[src/rtl/arm_ctrl_pkg.sv]
// Shared definitions for the ARM multi-cycle control unit.
// Contents: FSM state encodings, ALU opcodes (ARM data-processing encoding),
// datapath mux-select codes, memory transfer sizes and ARM condition codes.
package arm_ctrl_pkg;

    typedef enum logic [3:0] {
        S_RST = 4'd0,
        S_F0  = 4'd1,
        S_F1  = 4'd2,
        S_F2  = 4'd3,
        S_F3  = 4'd4,
        S_DEC = 4'd5,
        S_DP  = 4'd6,
        S_MA  = 4'd7,
        S_LD0 = 4'd8,
        S_LD1 = 4'd9,
        S_ST0 = 4'd10,
        S_ST1 = 4'd11,
        S_BL  = 4'd12,
        S_BR  = 4'd13
    } state_e;

    // ALU opcodes used when the unit, not the instruction, picks the operation
    localparam logic [3:0] ALU_SUB = 4'b0010;
    localparam logic [3:0] ALU_ADD = 4'b0100;
    localparam logic [3:0] ALU_MOV = 4'b1101;

    // Register-file write port select
    localparam logic [1:0] WRA_RD  = 2'd0;
    localparam logic [1:0] WRA_R15 = 2'd1;
    localparam logic [1:0] WRA_R14 = 2'd2;

    // Register-file read port A select
    localparam logic [1:0] SRA_RN  = 2'd0;
    localparam logic [1:0] SRA_R15 = 2'd1;

    // Register-file read port B select
    localparam logic [1:0] SRB_R15 = 2'd1;
    localparam logic [1:0] SRB_RD  = 2'd2;
    localparam logic [1:0] SRB_RM  = 2'd3;

    // ALU operand-B select
    localparam logic [1:0] SALUB_MDR    = 2'd0;
    localparam logic [1:0] SALUB_FOUR   = 2'd1;
    localparam logic [1:0] SALUB_BRANCH = 2'd2;
    localparam logic [1:0] SALUB_SHIFT  = 2'd3;

    // Sign/zero-extender select: 12-bit load/store offset
    localparam logic [1:0] SISE_IMM12 = 2'b01;

    // Memory transfer size
    localparam logic [1:0] DS_BYTE = 2'b00;
    localparam logic [1:0] DS_WORD = 2'b10;

    // ARM condition field encodings
    localparam logic [3:0] COND_EQ = 4'b0000;
    localparam logic [3:0] COND_NE = 4'b0001;
    localparam logic [3:0] COND_CS = 4'b0010;
    localparam logic [3:0] COND_CC = 4'b0011;
    localparam logic [3:0] COND_MI = 4'b0100;
    localparam logic [3:0] COND_PL = 4'b0101;
    localparam logic [3:0] COND_VS = 4'b0110;
    localparam logic [3:0] COND_VC = 4'b0111;
    localparam logic [3:0] COND_HI = 4'b1000;
    localparam logic [3:0] COND_LS = 4'b1001;
    localparam logic [3:0] COND_GE = 4'b1010;
    localparam logic [3:0] COND_LT = 4'b1011;
    localparam logic [3:0] COND_GT = 4'b1100;
    localparam logic [3:0] COND_LE = 4'b1101;
    localparam logic [3:0] COND_AL = 4'b1110;

endpackage

[src/rtl/arm_cond_eval.sv]
// ARM condition-code evaluator (combinational).
// Ports:
//   cond  in  4  instruction condition field IR[31:28]
//   Flags in  4  N=Flags[3], Z=Flags[2], C=Flags[1], V=Flags[0]
//   pass  out 1  1 when the instruction should execute; 1111 never executes
module arm_cond_eval
    import arm_ctrl_pkg::*;
(
    input  logic [3:0] cond,
    input  logic [3:0] Flags,
    output logic       pass
);

    logic n, z, c, v;

    assign n = Flags[3];
    assign z = Flags[2];
    assign c = Flags[1];
    assign v = Flags[0];

    always_comb begin
        case (cond)
            COND_EQ: pass = z;
            COND_NE: pass = ~z;
            COND_CS: pass = c;
            COND_CC: pass = ~c;
            COND_MI: pass = n;
            COND_PL: pass = ~n;
            COND_VS: pass = v;
            COND_VC: pass = ~v;
            COND_HI: pass = c & ~z;
            COND_LS: pass = ~c | z;
            COND_GE: pass = ~(n ^ v);
            COND_LT: pass = n ^ v;
            COND_GT: pass = ~z & ~(n ^ v);
            COND_LE: pass = z | (n ^ v);
            COND_AL: pass = 1'b1;
            default: pass = 1'b0;
        endcase
    end

endmodule

[src/rtl/arm_control_unit.sv]
// Multi-cycle Moore control unit for the ARM datapath:
// fetch, decode/condition check, execute; with a memory-response timeout.
// Ports:
//   CLK, CLR (async active-low reset), IR (instruction), MFC (memory done),
//   Flags (NZCV) in;
//   MFA, RW_RAM, SALU, RF_CLR, RF_RW, SSAB, SSOP, SMA, STA datapath controls;
//   MAR_EN, SR_EN, SE_EN, MDR_EN, SHT_EN, IR_EN, SGN_EN enables;
//   DataSize, WRA, SRA, SRB, SISE, SALUB selects; ALUA ALU opcode;
//   ABORT one-cycle pulse on memory timeout; STATE debug view of the FSM.
module arm_control_unit
    import arm_ctrl_pkg::*;
#(
    parameter int MFC_TIMEOUT = 16,
    parameter int STATE_W     = 4
)
(
    input  logic               CLK,
    input  logic               CLR,
    input  logic [31:0]        IR,
    input  logic               MFC,
    input  logic [3:0]         Flags,
    output logic               MFA,
    output logic               RW_RAM,
    output logic               SALU,
    output logic               RF_CLR,
    output logic               RF_RW,
    output logic               SSAB,
    output logic               SSOP,
    output logic               SMA,
    output logic               STA,
    output logic               MAR_EN,
    output logic               SR_EN,
    output logic               SE_EN,
    output logic               MDR_EN,
    output logic               SHT_EN,
    output logic               IR_EN,
    output logic               SGN_EN,
    output logic [1:0]         DataSize,
    output logic [1:0]         WRA,
    output logic [1:0]         SRA,
    output logic [1:0]         SRB,
    output logic [1:0]         SISE,
    output logic [1:0]         SALUB,
    output logic [3:0]         ALUA,
    output logic               ABORT,
    output logic [STATE_W-1:0] STATE
);

    localparam int CNT_W = (MFC_TIMEOUT > 1) ? $clog2(MFC_TIMEOUT) : 1;
    localparam logic [CNT_W-1:0] CNT_LAST = CNT_W'(MFC_TIMEOUT - 1);

    state_e           state;
    state_e           state_next;
    logic [CNT_W-1:0] wait_cnt;
    logic             abort_q;
    logic             cond_pass;
    logic             in_wait;
    logic             timeout;

    arm_cond_eval u_cond (
        .cond  (IR[31:28]),
        .Flags (Flags),
        .pass  (cond_pass)
    );

    assign in_wait = (state == S_F2) || (state == S_LD0) || (state == S_ST1);
    // MFC has priority: a response on the last allowed cycle is not a timeout
    assign timeout = in_wait && !MFC && (wait_cnt == CNT_LAST);

    assign ABORT = abort_q;
    assign STATE = STATE_W'(state);

    always_ff @(posedge CLK or negedge CLR) begin
        if (!CLR) begin
            state    <= S_RST;
            wait_cnt <= '0;
            abort_q  <= 1'b0;
        end else begin
            state   <= state_next;
            // Registered so the pulse lands in the S_F0 cycle after the abort
            abort_q <= timeout;
            // Counter only survives while parked in the same wait state
            if (in_wait && (state_next == state))
                wait_cnt <= wait_cnt + CNT_W'(1);
            else
                wait_cnt <= '0;
        end
    end

    always_comb begin
        state_next = state;
        MFA      = 1'b0;
        RW_RAM   = 1'b0;
        SALU     = 1'b0;
        RF_CLR   = 1'b0;
        RF_RW    = 1'b0;
        SSAB     = 1'b0;
        SSOP     = 1'b0;
        SMA      = 1'b0;
        STA      = 1'b0;
        MAR_EN   = 1'b0;
        SR_EN    = 1'b0;
        SE_EN    = 1'b0;
        MDR_EN   = 1'b0;
        SHT_EN   = 1'b0;
        IR_EN    = 1'b0;
        SGN_EN   = 1'b0;
        DataSize = 2'b00;
        WRA      = 2'b00;
        SRA      = 2'b00;
        SRB      = 2'b00;
        SISE     = 2'b00;
        SALUB    = 2'b00;
        ALUA     = 4'b0000;

        case (state)
            S_RST: begin
                RF_CLR     = 1'b1;
                state_next = S_F0;
            end
            S_F0: begin
                SRB        = SRB_R15;
                SSOP       = 1'b1;
                SALUB      = SALUB_SHIFT;
                ALUA       = ALU_MOV;
                MAR_EN     = 1'b1;
                state_next = S_F1;
            end
            S_F1: begin
                SRA        = SRA_R15;
                SALUB      = SALUB_FOUR;
                ALUA       = ALU_ADD;
                WRA        = WRA_R15;
                RF_RW      = 1'b1;
                MFA        = 1'b1;
                RW_RAM     = 1'b1;
                SMA        = 1'b1;
                MDR_EN     = 1'b1;
                DataSize   = DS_WORD;
                state_next = S_F2;
            end
            S_F2: begin
                MFA      = 1'b1;
                RW_RAM   = 1'b1;
                SMA      = 1'b1;
                MDR_EN   = 1'b1;
                DataSize = DS_WORD;
                if (MFC)
                    state_next = S_F3;
                else if (timeout)
                    state_next = S_F0;
            end
            S_F3: begin
                IR_EN      = 1'b1;
                state_next = S_DEC;
            end
            S_DEC: begin
                if (!cond_pass)
                    state_next = S_F0;
                else if (IR[27:26] == 2'b00)
                    state_next = S_DP;
                else if (IR[27:26] == 2'b01 && !IR[25])
                    state_next = S_MA;
                else if (IR[27:25] == 3'b101)
                    state_next = IR[24] ? S_BL : S_BR;
                else
                    state_next = S_F0;
            end
            S_DP: begin
                SALU   = 1'b1;
                SRA    = SRA_RN;
                SRB    = SRB_RM;
                SALUB  = SALUB_SHIFT;
                WRA    = WRA_RD;
                SHT_EN = 1'b1;
                SSOP   = ~IR[25];
                SE_EN  = IR[25];
                SSAB   = IR[4];
                STA    = IR[25];
                // TST/TEQ/CMP/CMN only update flags
                RF_RW  = (IR[24:23] != 2'b10);
                SR_EN  = IR[20];
                state_next = S_F0;
            end
            S_MA: begin
                SRA        = SRA_RN;
                SE_EN      = 1'b1;
                SISE       = SISE_IMM12;
                SSOP       = 1'b0;
                SALUB      = SALUB_SHIFT;
                ALUA       = IR[23] ? ALU_ADD : ALU_SUB;
                MAR_EN     = 1'b1;
                state_next = IR[20] ? S_LD0 : S_ST0;
            end
            S_LD0: begin
                MFA      = 1'b1;
                RW_RAM   = 1'b1;
                SMA      = 1'b1;
                SGN_EN   = 1'b1;
                MDR_EN   = 1'b1;
                DataSize = IR[22] ? DS_BYTE : DS_WORD;
                if (MFC)
                    state_next = S_LD1;
                else if (timeout)
                    state_next = S_F0;
            end
            S_LD1: begin
                SALUB      = SALUB_MDR;
                ALUA       = ALU_MOV;
                WRA        = WRA_RD;
                RF_RW      = 1'b1;
                state_next = S_F0;
            end
            S_ST0: begin
                SRB        = SRB_RD;
                SSOP       = 1'b1;
                SALUB      = SALUB_SHIFT;
                ALUA       = ALU_MOV;
                SMA        = 1'b0;
                MDR_EN     = 1'b1;
                state_next = S_ST1;
            end
            S_ST1: begin
                MFA      = 1'b1;
                RW_RAM   = 1'b0;
                DataSize = IR[22] ? DS_BYTE : DS_WORD;
                if (MFC || timeout)
                    state_next = S_F0;
            end
            S_BL: begin
                SRB        = SRB_R15;
                SSOP       = 1'b1;
                SALUB      = SALUB_SHIFT;
                ALUA       = ALU_MOV;
                WRA        = WRA_R14;
                RF_RW      = 1'b1;
                state_next = S_BR;
            end
            S_BR: begin
                SRA        = SRA_R15;
                SALUB      = SALUB_BRANCH;
                ALUA       = ALU_ADD;
                WRA        = WRA_R15;
                RF_RW      = 1'b1;
                state_next = S_F0;
            end
            default: state_next = S_RST;
        endcase
    end

endmodule
[config.mk]
export PLATFORM = asap7
export DESIGN_NAME = arm_control_unit
export DESIGN_NICKNAME = d
export VERILOG_FILES = /design/src/rtl/arm_ctrl_pkg.sv /design/src/rtl/arm_cond_eval.sv /design/src/rtl/arm_control_unit.sv
export SDC_FILE = /design/constraint.sdc
export NUM_CORES = 1
export LEC_CHECK = 0
export BUFFER_PORTS_ARGS = -buffer_cell BUFx2_ASAP7_75t_R
export CORE_UTILIZATION = 47
export CORNER = BC
export CTS_CLUSTER_SIZE = 30
export DETAILED_ROUTE_END_ITERATION = 10
export PLACE_DENSITY = 0.8
export SLEW_MARGIN = 20
export SYNTH_ARGS = -nofsm -noshare
export SYNTH_HDL_FRONTEND = slang
export SYNTH_SLANG_ARGS = --single-unit
export TNS_END_PERCENT = 1
[constraint.sdc]
# times in ps, capacitances in fF
create_clock -name CLK -period 230 [get_ports CLK]
set_clock_uncertainty 15 [all_clocks]
set_input_delay 34.5 -clock CLK [delete_from_list [all_inputs] [get_ports CLK]]
set_output_delay 34.5 -clock CLK [all_outputs]
set_load 3 [all_outputs]
==> out/metrics.csv, run 1 <==
stage;metric;value;unit
outcome;status;complete, but fails checks;
outcome;failing checks;setup timing;
clock_network;CTS tree;built;
sta;final setup margin;-13.0;ps
detailed_routing;DRT M2 WL;144;µm
yosys;post-synthesis register bit count;9;
detailed_routing;DR vias;1797;
sta;Final period util;1.06;
power_and_ir_drop;P per Cell Area;37200;nW/µm²
clock_network;CTS Root Cell;BUFx2;
place;pre-CTS setup slack;-4.37;ps
layout;commonest non-fill, non-tap cell in the layout;BUFx2;
global_route;largest net degree at the start of global routing;10;
critical_path;cells on worst reg2reg path;8;
global_route;gr usage total;0.0783;
floorplan;die area;68.2;µm²
layout;nets;288;
floorplan;num rows;22;
sta;RSZ-0062 raised after global routing;yes;
clock_network;clock slew at reported path FFs;13;ps
yosys;post-synthesis cell count;162;
critical_path;critical path data required time;181;ps
layout;Area growth, synth to finish;48.7;%
detailed_routing;WL/cell;1.52;µm
detailed_routing;first-pass iteration count of the detailed router;2;
layout;diode count;0;
layout;# fillers;185;
yosys;Seq/Total Area, Yosys;0.185;
floorplan;width of the die;8.26;µm
place;input/output buffers;52;
layout;Final Cell Area;27.4;µm²
detailed_routing;M3 WL post-DR;235;µm
sta;Slew HR;0.879;
place;Placed Cells;269;
global_route;GRT overflow;0;
yosys;Avg Cell Area, Syn;0.114;µm²
yosys;top_reg_cell synth;DFFASRHQNx1;
floorplan;io pins;76;
critical_path;CP Launch Type;register;
sta;fin crit period;243;ps
yosys;synth unique cells;36;
layout;fraction of final layout cells sized beyond drive strength 1;0.617;
place;post-placement cell area;24.1;µm²
sta;FMAX;4120;MHz
clock_network;total CTS buffers;3;
clock_network;clock sink count;9;
layout;most frequent cells in the layout;BUFx2 (50), BUFx3 (34), INVx1 (13);
detailed_routing;Routed M4 length;43;µm
detailed_routing;Detail Route Antenna Nets;0;
critical_path;CP endpoint kind;output port;
floorplan;Core Footprint;36.9;µm²
critical_path;RR Endpoint;wait_cnt[1]$_DFF_PN0_;
job;Max-Cap Viols;0;
sta;Slew Limit Fails;0;
floorplan;Initial Util;0.500;
floorplan;die height;8.26;µm
worst_hold_path;hold crit path type;in -> async;
global_route;first-pass GRT wire length;706;µm
layout;post-route insts no fill;292;
place;routability cong.;0.518;
detailed_routing;DRC errors left;0;
yosys;synth warn;1;
sta;WHS;4.08;ps
yosys;Syn Std Cell Area;18.4;µm²
power_and_ir_drop;Peak VDD IR;7.58;mV
clock_network;H-tree depth;1;
sta;Hold Vio Cnt, Final;0;
place;HPWL Detailed;344;µm
power_and_ir_drop;Leakage;18.0;nW
clock_network;Clk Latency, worst-skew pair;29;ps
detailed_routing;final wirelength;445;µm
yosys;ys async rst share;1.00;
critical_path;Worst Setup Path Type;reg -> out;
clock_network;CTS Buffer Depth;2;
critical_path;crit path max fanout;4;
detailed_routing;vias per inst;6.15;
sta;Worst Max-Slew Pin Slew;38.6;ps
detailed_routing;DRT iter0 DRCs;17;
critical_path;r2r startpoint;STATE[0]$_DFF_PN0_;
critical_path;flop2flop setup slack;-7;ps
layout;fin util;0.743;
critical_path;WP data arrival;193;ps
sta;Setup-failing EPs final;9;
global_route;vias in the first global route;1683;
-- worst max-delay path, cell delays in order, from the launching register on --
cell	delay, ps
DFFASRHQNx1	52
BUFx3	20
NOR2x2	7
BUFx3	14
AND3x4	21
AND2x4	13
OR3x1	20
BUFx3	15
-- cell usage after synthesis (all sizes together) (6+ instances only) --
master | number | area, µm²
OAI21 | 8 | 0.933
NOR2 | 6 | 0.583
BUF | 17 | 1.44
OA211 | 6 | 0.700
INV | 16 | 0.714
OA21 | 9 | 0.919
AND2 | 16 | 1.40
DFFASRHQN | 9 | 3.41
AND4 | 10 | 1.08
AND3 | 13 | 1.14
OR3 | 6 | 0.525
AO21 | 12 | 1.06
NAND2 | 7 | 0.612
-- through the flow --
stage               setup TNS [ps]  power (W)
finish                       -69.8    0.00102
detailed placement           -15.7   0.000816
global route                  -122    0.00105
global placement             -11.5   0.000813
floorplan                        0   0.000641
CTS                          -31.7   0.000996
-- power breakdown --
group,internal [W],switching (W),total (W),leakage (nW)
registers,0.0000665,0.0000167,0.0000832,0.951
clock network,0.0000465,0.0000218,0.0000683,0.359
logic,0.000442,0.000426,0.000869,16.7
-- cells by family after synthesis --
kind of cell	share of synthesized area
other	0.00475
XOR/XNOR	0.0356
AO/OA/AOI/OAI	0.315
AND/OR/NAND/NOR	0.343
buffers and inverters	0.117
flip-flops	0.185
-- worst max-delay path by stage --
| stage | start | to | slack (ps) | cells after the start |
|---|---|---|---|---|
| finish | STATE[0]$_DFF_PN0_ | ALUA[2] | -13 | 7 |
| global route | STATE[0]$_DFF_PN0_ | ALUA[2] | -18 | 7 |
| CTS | STATE[0]$_DFF_PN0_ | DataSize[1] | -10 | 6 |
| detailed placement | Flags[3] | wait_cnt[0]$_DFF_PN0_ | -4 | 8 |
| global placement | Flags[3] | wait_cnt[0]$_DFF_PN0_ | -3 | 8 |
| floorplan | STATE[1]$_DFF_PN0_ | ALUA[2] | 2 | 6 |
-- final cells by class --
type / count / area, µm² / share of cell area
clock buffer: 4 / 0.452 / 0.0165
timing repair buffer: 89 / 7.54 / 0.275
sequential: 9 / 3.41 / 0.125
multi-input combinational: 118 / 13.4 / 0.490
tie: 12 / 0.525 / 0.0192
tap: 44 / 1.28 / 0.0468
inverter: 16 / 0.758 / 0.0277
-- sequential cells by signal (all words and copies together), names as in the netlist --
name and flops:
ABORT 1, wait_cnt 4, STATE 4
-- repair_timing --
action	CTS	global route
setup buffers	11	4
resized for setup	23	8
pin swaps	3	5
cloned	1	0
hold endpoints to repair	9	0
hold buffers	3	0
setup endpoints to repair	27	17
-- metal layers --
metal / track usage / vias up / part of all wire
M1: - / 722 / -
M2: 0.156 / 938 / 0.32
M3: 0.167 / 102 / 0.53
M4: 0.0295 / 35 / 0.097
M5: 0.0277 / 0 / 0.045
M6: 0 / 0 / 0
M7: 0 / - / 0
(Power assumes the default switching activity.)
==> run 2: changes to the inputs <==
Settings changed: CORE_UTILIZATION 47 to 50, PLACE_DENSITY 0.8 to 0.84.
Clock period 230 ps to 280 ps, I/O delays scaled along.
==> run 2 against run 1 <==
The flow now finishes without violations. Largest cell class unchanged. Register-to-register slack improved by 46 ps. Sequential power is 11% lower. Clock power is 49% lower. Global-route usage shrank 0.61 points. Critical endpoint unchanged. Critical path type unchanged.
==> out/metrics.csv, run 2 (synthesis gave the netlist of run 1 again) <==
stage;metric;value;unit;change
place;input/output buffers;52;;unchanged
critical_path;critical path data required time;223;ps;+43 ps
floorplan;width of the die;8.07;µm;-2.3%
critical_path;WP data arrival;208;ps;+15 ps
layout;diode count;0;;unchanged
floorplan;die height;8.07;µm;-2.3%
detailed_routing;DRT iter0 DRCs;74;;+57
sta;Slew HR;0.787;;-0.0921
global_route;vias in the first global route;1503;;-11%
layout;Final Cell Area;23.6;µm²;-14%
clock_network;Clk Latency, worst-skew pair;28;ps;about the same
critical_path;CP Launch Type;register;;
detailed_routing;DR vias;1627;;-9.5%
detailed_routing;M3 WL post-DR;191;µm;-19%
floorplan;Initial Util;0.518;;+0.0180
floorplan;io pins;76;;unchanged
power_and_ir_drop;P per Cell Area;29000;nW/µm²;-22%
floorplan;die area;65.1;µm²;-4.5%
worst_hold_path;hold crit path type;in -> async;;
floorplan;Core Footprint;35.6;µm²;-3.5%
global_route;largest net degree at the start of global routing;16;;+6
clock_network;H-tree depth;1;;unchanged
outcome;status;finished clean;;
sta;Setup-failing EPs final;0;;-9
clock_network;CTS Root Cell;BUFx2;;
power_and_ir_drop;Peak VDD IR;5.55;mV;-27%
sta;Worst Max-Slew Pin Slew;68.1;ps;+29.5 ps
global_route;GRT overflow;0;;unchanged
detailed_routing;DRC errors left;0;;unchanged
detailed_routing;vias per inst;6.14;;-0.24%
sta;fin crit period;265;ps;
layout;post-route insts no fill;265;;-9.2%
sta;RSZ-0062 raised after global routing;no;;
layout;commonest non-fill, non-tap cell in the layout;BUFx2;;
critical_path;slowest cell on the critical path;DFFASRHQNx1;;
clock_network;total CTS buffers;3;;unchanged
sta;Final period util;0.948;;
sta;Hold Vio Cnt, Final;0;;unchanged
detailed_routing;final wirelength;391;µm;-12%
critical_path;crit path max fanout;11;;+7
global_route;gr usage total;0.0722;;-0.00606
critical_path;Bufs and invs on worst path;1;;-2
place;Placed Cells;256;;-4.8%
global_route;first-pass GRT wire length;628;µm;-11%
floorplan;num rows;22;;unchanged
critical_path;Largest stage delay, worst path;68;ps;+16 ps
job;Max-Cap Viols;0;;unchanged
clock_network;clock sink count;9;;unchanged
clock_network;CTS tree;built;;
detailed_routing;first-pass iteration count of the detailed router;3;;+1
detailed_routing;WL/cell;1.48;µm;-3.2%
place;HPWL Detailed;329;µm;-4.4%
critical_path;crit path cell chain;AND2x2, AND3x1, AO21x1, OR3x1, BUFx2;;
place;post-placement cell area;22.9;µm²;-4.8%
sta;FMAX;3770;MHz;
power_and_ir_drop;Leakage;13.6;nW;-24%
critical_path;CP delay by family, top;simple AND/OR/NAND/NOR gates;;
layout;nets;261;;-9.4%
detailed_routing;Detail Route Antenna Nets;0;;unchanged
layout;most frequent cells in the layout;BUFx2 (57), AND2x2 (16), INVx1 (15);;
sta;Slew Limit Fails;0;;unchanged
place;routability cong.;0.518;;-0.12%
sta;Setup TNS;0;ps;+69.8 ps
clock_network;clock slew at reported path FFs;12;ps;about the same
critical_path;CP endpoint kind;output port;;
critical_path;flop2flop setup slack;39;ps;+46 ps
layout;fraction of final layout cells sized beyond drive strength 1;0.538;;-0.0785
clock_network;CTS Buffer Depth;2;;unchanged
detailed_routing;DRT M2 WL;143;µm;-0.69%
layout;Area growth, synth to finish;28.3;%;
detailed_routing;Routed M4 length;27;µm;-37%
critical_path;Worst Setup Path Type;reg -> out;;
==> run 2: metrics by stage <==
| stage | power (W) | hold WS [ps] | worst slack (ps) | utilization |
|---|---|---|---|---|
| floorplan | 0.000524 | 10.1 | 38.0 | - |
| global placement | 0.000635 | 31.9 | 31.2 | 0.644 |
| detailed placement | 0.000637 | 32.0 | 33.3 | 0.644 |
| CTS | 0.000673 | 7.42 | 0.0347 | 0.654 |
| global route | 0.000711 | 6.86 | 7.95 | 0.664 |
| finish | 0.000686 | 7.48 | 14.7 | 0.664 |
==> run 2: final timing paths <==
kind	start	end	depth (start not counted)
setup reg to reg	STATE[2]$_DFF_PN0_	wait_cnt[1]$_DFF_PN0_	8
max in group asynchronous	CLR	STATE[2]$_DFF_PN0_	2
hold / removal	CLR	STATE[1]$_DFF_PN0_	2
hold reg to reg	wait_cnt[0]$_DFF_PN0_	wait_cnt[0]$_DFF_PN0_	1
min in group CLK	MFC	ABORT$_DFF_PN0_	3
setup / recovery	STATE[3]$_DFF_PN0_	ALUA[2]	5
==> run 2: where the power goes <==
group | internal (W) | switching (W)
sequential | 0.0000548 | 0.0000192
clock | 0.0000189 | 0.0000161
combinational | 0.000268 | 0.000309
==> run 2: final cells by class <==
cell class / count / area [µm²]
fill: 223 / 12.0
tie: 12 / 0.525
inverter: 16 / 0.714
tap: 44 / 1.28
timing repair buffer: 62 / 4.65
multi-input combinational: 118 / 12.8
clock buffer: 4 / 0.292
sequential: 9 / 3.41
==> run 2: metal layers <==
| layer | global-route usage | part of all wire | vias to the layer above |
|---|---|---|---|
| M1 | - | - | 667 |
| M2 | 0.156 | 0.37 | 830 |
| M3 | 0.136 | 0.49 | 91 |
| M4 | 0.0220 | 0.069 | 39 |
| M5 | 0.0410 | 0.072 | 0 |
| M6 | 0 | 0 | 0 |
| M7 | 0 | 0 | - |
==> run 2: timing repair <==
item | in CTS | in global routing
endpoints found under the setup margin | 0 | 2
hold buffers | 1 | 0
setup buffers | 0 | 4
gates resized for setup | 0 | 0
hold endpoints to repair | 9 | 0
==> run 2: worst reg2reg max path: stages, from the launching register on <==
cell and delay [ps]:
DFFASRHQNx1 50, BUFx3 24, NOR2x2 11, AND3x1 25
OA21x2 18, OA211x2 19, AO21x2 16, OA211x2 23
AND4x2 27
==> run 3: changes to the inputs <==
Settings changed: CORE_ASPECT_RATIO set to 1.2, PLACE_DENSITY 0.84 to 0.85, SYNTH_HIERARCHICAL set to 1, SYNTH_MINIMUM_KEEP_SIZE set to 0.
==> run 3 against run 2 <==
Total power shrank 3.9%. Largest power group unchanged. Sequential power grew 15%. Clock power grew 2%. Worst hold slack lost 1.0 ps. Synthesized area shrank 2.9%. Synthesized cell count grew 3.1%. Non-clock buffer count shrank 2. Final area shrank 3.1%.
==> out/metrics.csv, run 3 <==
stage;metric;value;unit;change
place;HPWL Detailed;337;µm;+2.3%
detailed_routing;WL/cell;1.50;µm;+1.4%
critical_path;CP endpoint kind;output port;;
detailed_routing;DRC errors left;0;;unchanged
yosys;post-synthesis cell count;167;;+3.1%
power_and_ir_drop;switch share;0.494;;-0.00799
power_and_ir_drop;Leakage;13.6;nW;-0.18%
global_route;vias in the first global route;1604;;+6.7%
clock_network;H-tree depth;1;;unchanged
global_route;first-pass GRT wire length;658;µm;+4.8%
sta;final setup margin;12.6;ps;-2.13 ps
sta;Hold Vio Cnt, Final;0;;unchanged
power_and_ir_drop;clock share of power;0.054;;+0.003
critical_path;CP Launch Type;register;;
yosys;synth warn;33;;+32
sta;Setup TNS;0;ps;unchanged
clock_network;Resized cells post-CTS;0;;unchanged
clock_network;clock sink count;9;;unchanged
clock_network;total CTS buffers;3;;unchanged
power_and_ir_drop;Seq pwr share;0.129;;+0.021
critical_path;Worst Setup Path Type;reg -> out;;
job;Max-Cap Viols;0;;unchanged
clock_network;clock slew at reported path FFs;14;ps;+2 ps
worst_hold_path;hold crit path type;in -> async;;
yosys;Seq/Total Area, Yosys;0.191;;+0.00558
yosys;synth cell count leaders;AND2x2 (20), AO21x1 (18), INVx1 (18);;
detailed_routing;first-pass iteration count of the detailed router;3;;unchanged
sta;Slew HR;0.745;;-0.0425
sta;Final period util;0.955;;+0.00761
layout;commonest non-fill, non-tap cell in the layout;BUFx2;;
sta;Setup-failing EPs final;0;;unchanged
place;pre-CTS setup slack;4.49;ps;-28.8 ps
global_route;largest net degree at the start of global routing;15;;-1
yosys;largest area contributor in the netlist;DFFASRHQNx1;;
global_route;gr usage total;0.0739;;+0.00171
layout;fraction of final layout cells sized beyond drive strength 1;0.500;;-0.0385
yosys;post-synthesis register bit count;9;;unchanged
sta;Slew Limit Fails;0;;unchanged
power_and_ir_drop;Peak VDD IR;12.1;mV;+120%
yosys;Avg Cell Area, Syn;0.107;µm²;-5.8%
outcome;status;finished clean;;
critical_path;flop2flop setup slack;41;ps;+2 ps
yosys;top_reg_cell synth;DFFASRHQNx1;;
layout;most frequent cells in the layout;BUFx2 (57), AND2x2 (20), AO21x1 (18), INVx1 (18), AND3x1 (14);;
clock_network;CTS tree;built;;
sta;fin crit period;267;ps;+2.13 ps
critical_path;RR Endpoint;wait_cnt[2]$_DFF_PN0_;;
detailed_routing;DRT iter0 DRCs;31;;-58%
place;input/output buffers;52;;unchanged
yosys;dominant cells by area after synthesis;DFFASRHQNx1 (19%), AND2x2 (9.8%), AO21x1 (8.8%);;
yosys;most common cell in the netlist;AND2x2;;
layout;nets;264;;+1.1%
critical_path;r2r startpoint;STATE[2]$_DFF_PN0_;;
floorplan;Core Footprint;33.5;µm²;-5.8%
detailed_routing;vias per inst;6.27;;+2.1%
layout;diode count;0;;unchanged
yosys;share of the synthesized area in the top cell type;0.191;;+0.00558
power_and_ir_drop;P per Cell Area;28800;nW/µm²;-0.83%
power_and_ir_drop;Comb power frac;0.816;;-0.025
layout;Area growth, synth to finish;28.0;%;
floorplan;width of the die;7.46;µm;-7.6%
power_and_ir_drop;Int Pwr;0.000333;W;-2.4%
sta;FMAX;3740;MHz;-0.80%
critical_path;WP data arrival;210;ps;+2 ps
floorplan;die height;8.55;µm;+6.0%
detailed_routing;DR vias;1692;;+4.0%
critical_path;crit path max fanout;11;;unchanged
detailed_routing;Detail Route Antenna Nets;0;;unchanged
floorplan;Initial Util;0.533;;+0.0159
global_route;GRT overflow;0;;unchanged
clock_network;Clk Latency, worst-skew pair;29;ps;about the same
detailed_routing;final wirelength;404;µm;+3.3%
layout;# fillers;188;;-16%
power_and_ir_drop;Net Sw Power;0.000325;W;-5.5%
clock_network;CTS Root Cell;BUFx2;;
floorplan;die area;63.8;µm²;-2.1%
yosys;synth unique cells;34;;-5.6%
critical_path;cells on worst reg2reg path;6;;-2
yosys;Syn Std Cell Area;17.9;µm²;-2.9%
place;routability cong.;0.533;;+3.1%
critical_path;critical path data required time;223;ps;about the same
floorplan;num rows;23;;+4.5%
sta;RSZ-0062 raised after global routing;no;;
yosys;ys async rst share;1.00;;unchanged
clock_network;CTS Buffer Depth;2;;unchanged
floorplan;io pins;76;;unchanged
sta;Worst Max-Slew Pin Slew;81.7;ps;+13.6 ps
-- run 3: cell types whose count changed in the layout (fill, tap and decap cells not counted), moves of 2 or more --
cell / delta
AND4x2: -3
AND5x1: +2
OAI21x1: -5
INVx1: +3
OA21x2: -2
AND2x2: +4
AO211x2: -2
OA211x2: -2
OR2x2: +2
NOR2x1: -2
BUFx3: -2
AO31x2: -2
AO32x1: +2
AO21x1: +7
-- run 3: logic make-up (layout without fill, tap and decap cells) --
| kind of cell | count (synthesis) | after routing | synth area share |
|---|---|---|---|
| buf+inv | 39 | 86 | 0.145 |
| other cells | 2 | 12 | 0.00489 |
| xor+xnor | 3 | 3 | 0.0269 |
| flops | 9 | 9 | 0.191 |
| compound gates | 42 | 42 | 0.255 |
| simple gates | 72 | 72 | 0.377 |
-- run 3: worst max path at each step --
stage / startpoint / end
after global routing: STATE[2]$_DFF_PN0_ / ALUA[2]
after detailed placement: Flags[0] / wait_cnt[2]$_DFF_PN0_
after CTS: STATE[2]$_DFF_PN0_ / ALUA[2]
final: STATE[2]$_DFF_PN0_ / ALUA[2]
after floorplan: Flags[0] / wait_cnt[3]$_DFF_PN0_
after global placement: Flags[0] / wait_cnt[3]$_DFF_PN0_
-- run 3: layer usage --
layer / routed length, µm / part of all wire / GRT usage
M2: 140 / 0.35 / 0.153
M5: 22 / 0.054 / 0.0260
M4: 50 / 0.12 / 0.0392
M7: 0 / 0 / 0
M3: 191 / 0.47 / 0.143
M6: 0 / 0 / 0
-- run 3: critical path: stages, from the launching register on --
cell and delay, ps:
DFFASRHQNx1 72, BUFx3 30, AND3x1 27, OR2x2 20, OR2x2 15, BUFx2 16
-- run 3: timing repair --
item	in CTS	in global routing
hold endpoints to repair	9	0
setup buffers	0	0
hold buffers	1	0
-- run 3: layout make-up --
type / instances / area (µm²) / area share
sequential: 9 / 3.41 / 0.149
multi-input combinational: 117 / 11.8 / 0.515
tie: 12 / 0.525 / 0.0229
clock buffer: 4 / 0.292 / 0.0127
tap: 46 / 1.34 / 0.0586
timing repair buffer: 60 / 4.48 / 0.195
inverter: 22 / 1.06 / 0.0465
-- run 3: power by group through the flow --
stage | clock network (W) | registers (W) | logic (W)
finish | 0.0000358 | 0.0000853 | 0.000538
global route | 0.0000377 | 0.0000863 | 0.000558
CTS | 0.0000362 | 0.0000850 | 0.000538
detailed placement | 0 | 0.0000856 | 0.000536
global placement | 0 | 0.0000855 | 0.000535
floorplan | 0 | 0.0000695 | 0.000444
-- run 3: metrics by stage --
stage	cells	cell area [µm²]	util	hold slack [ps]	total power (W)
2_1_floorplan	177	18.3	-	10.1	0.000513
3_3_place_gp	265	22.5	0.672	32.1	0.000620
3_5_place_dp	265	22.5	0.672	32.1	0.000622
4_1_cts	270	22.9	0.683	7.05	0.000659
5_1_grt	270	22.9	0.683	7.07	0.000682
6_report	270	22.9	0.683	6.43	0.000659
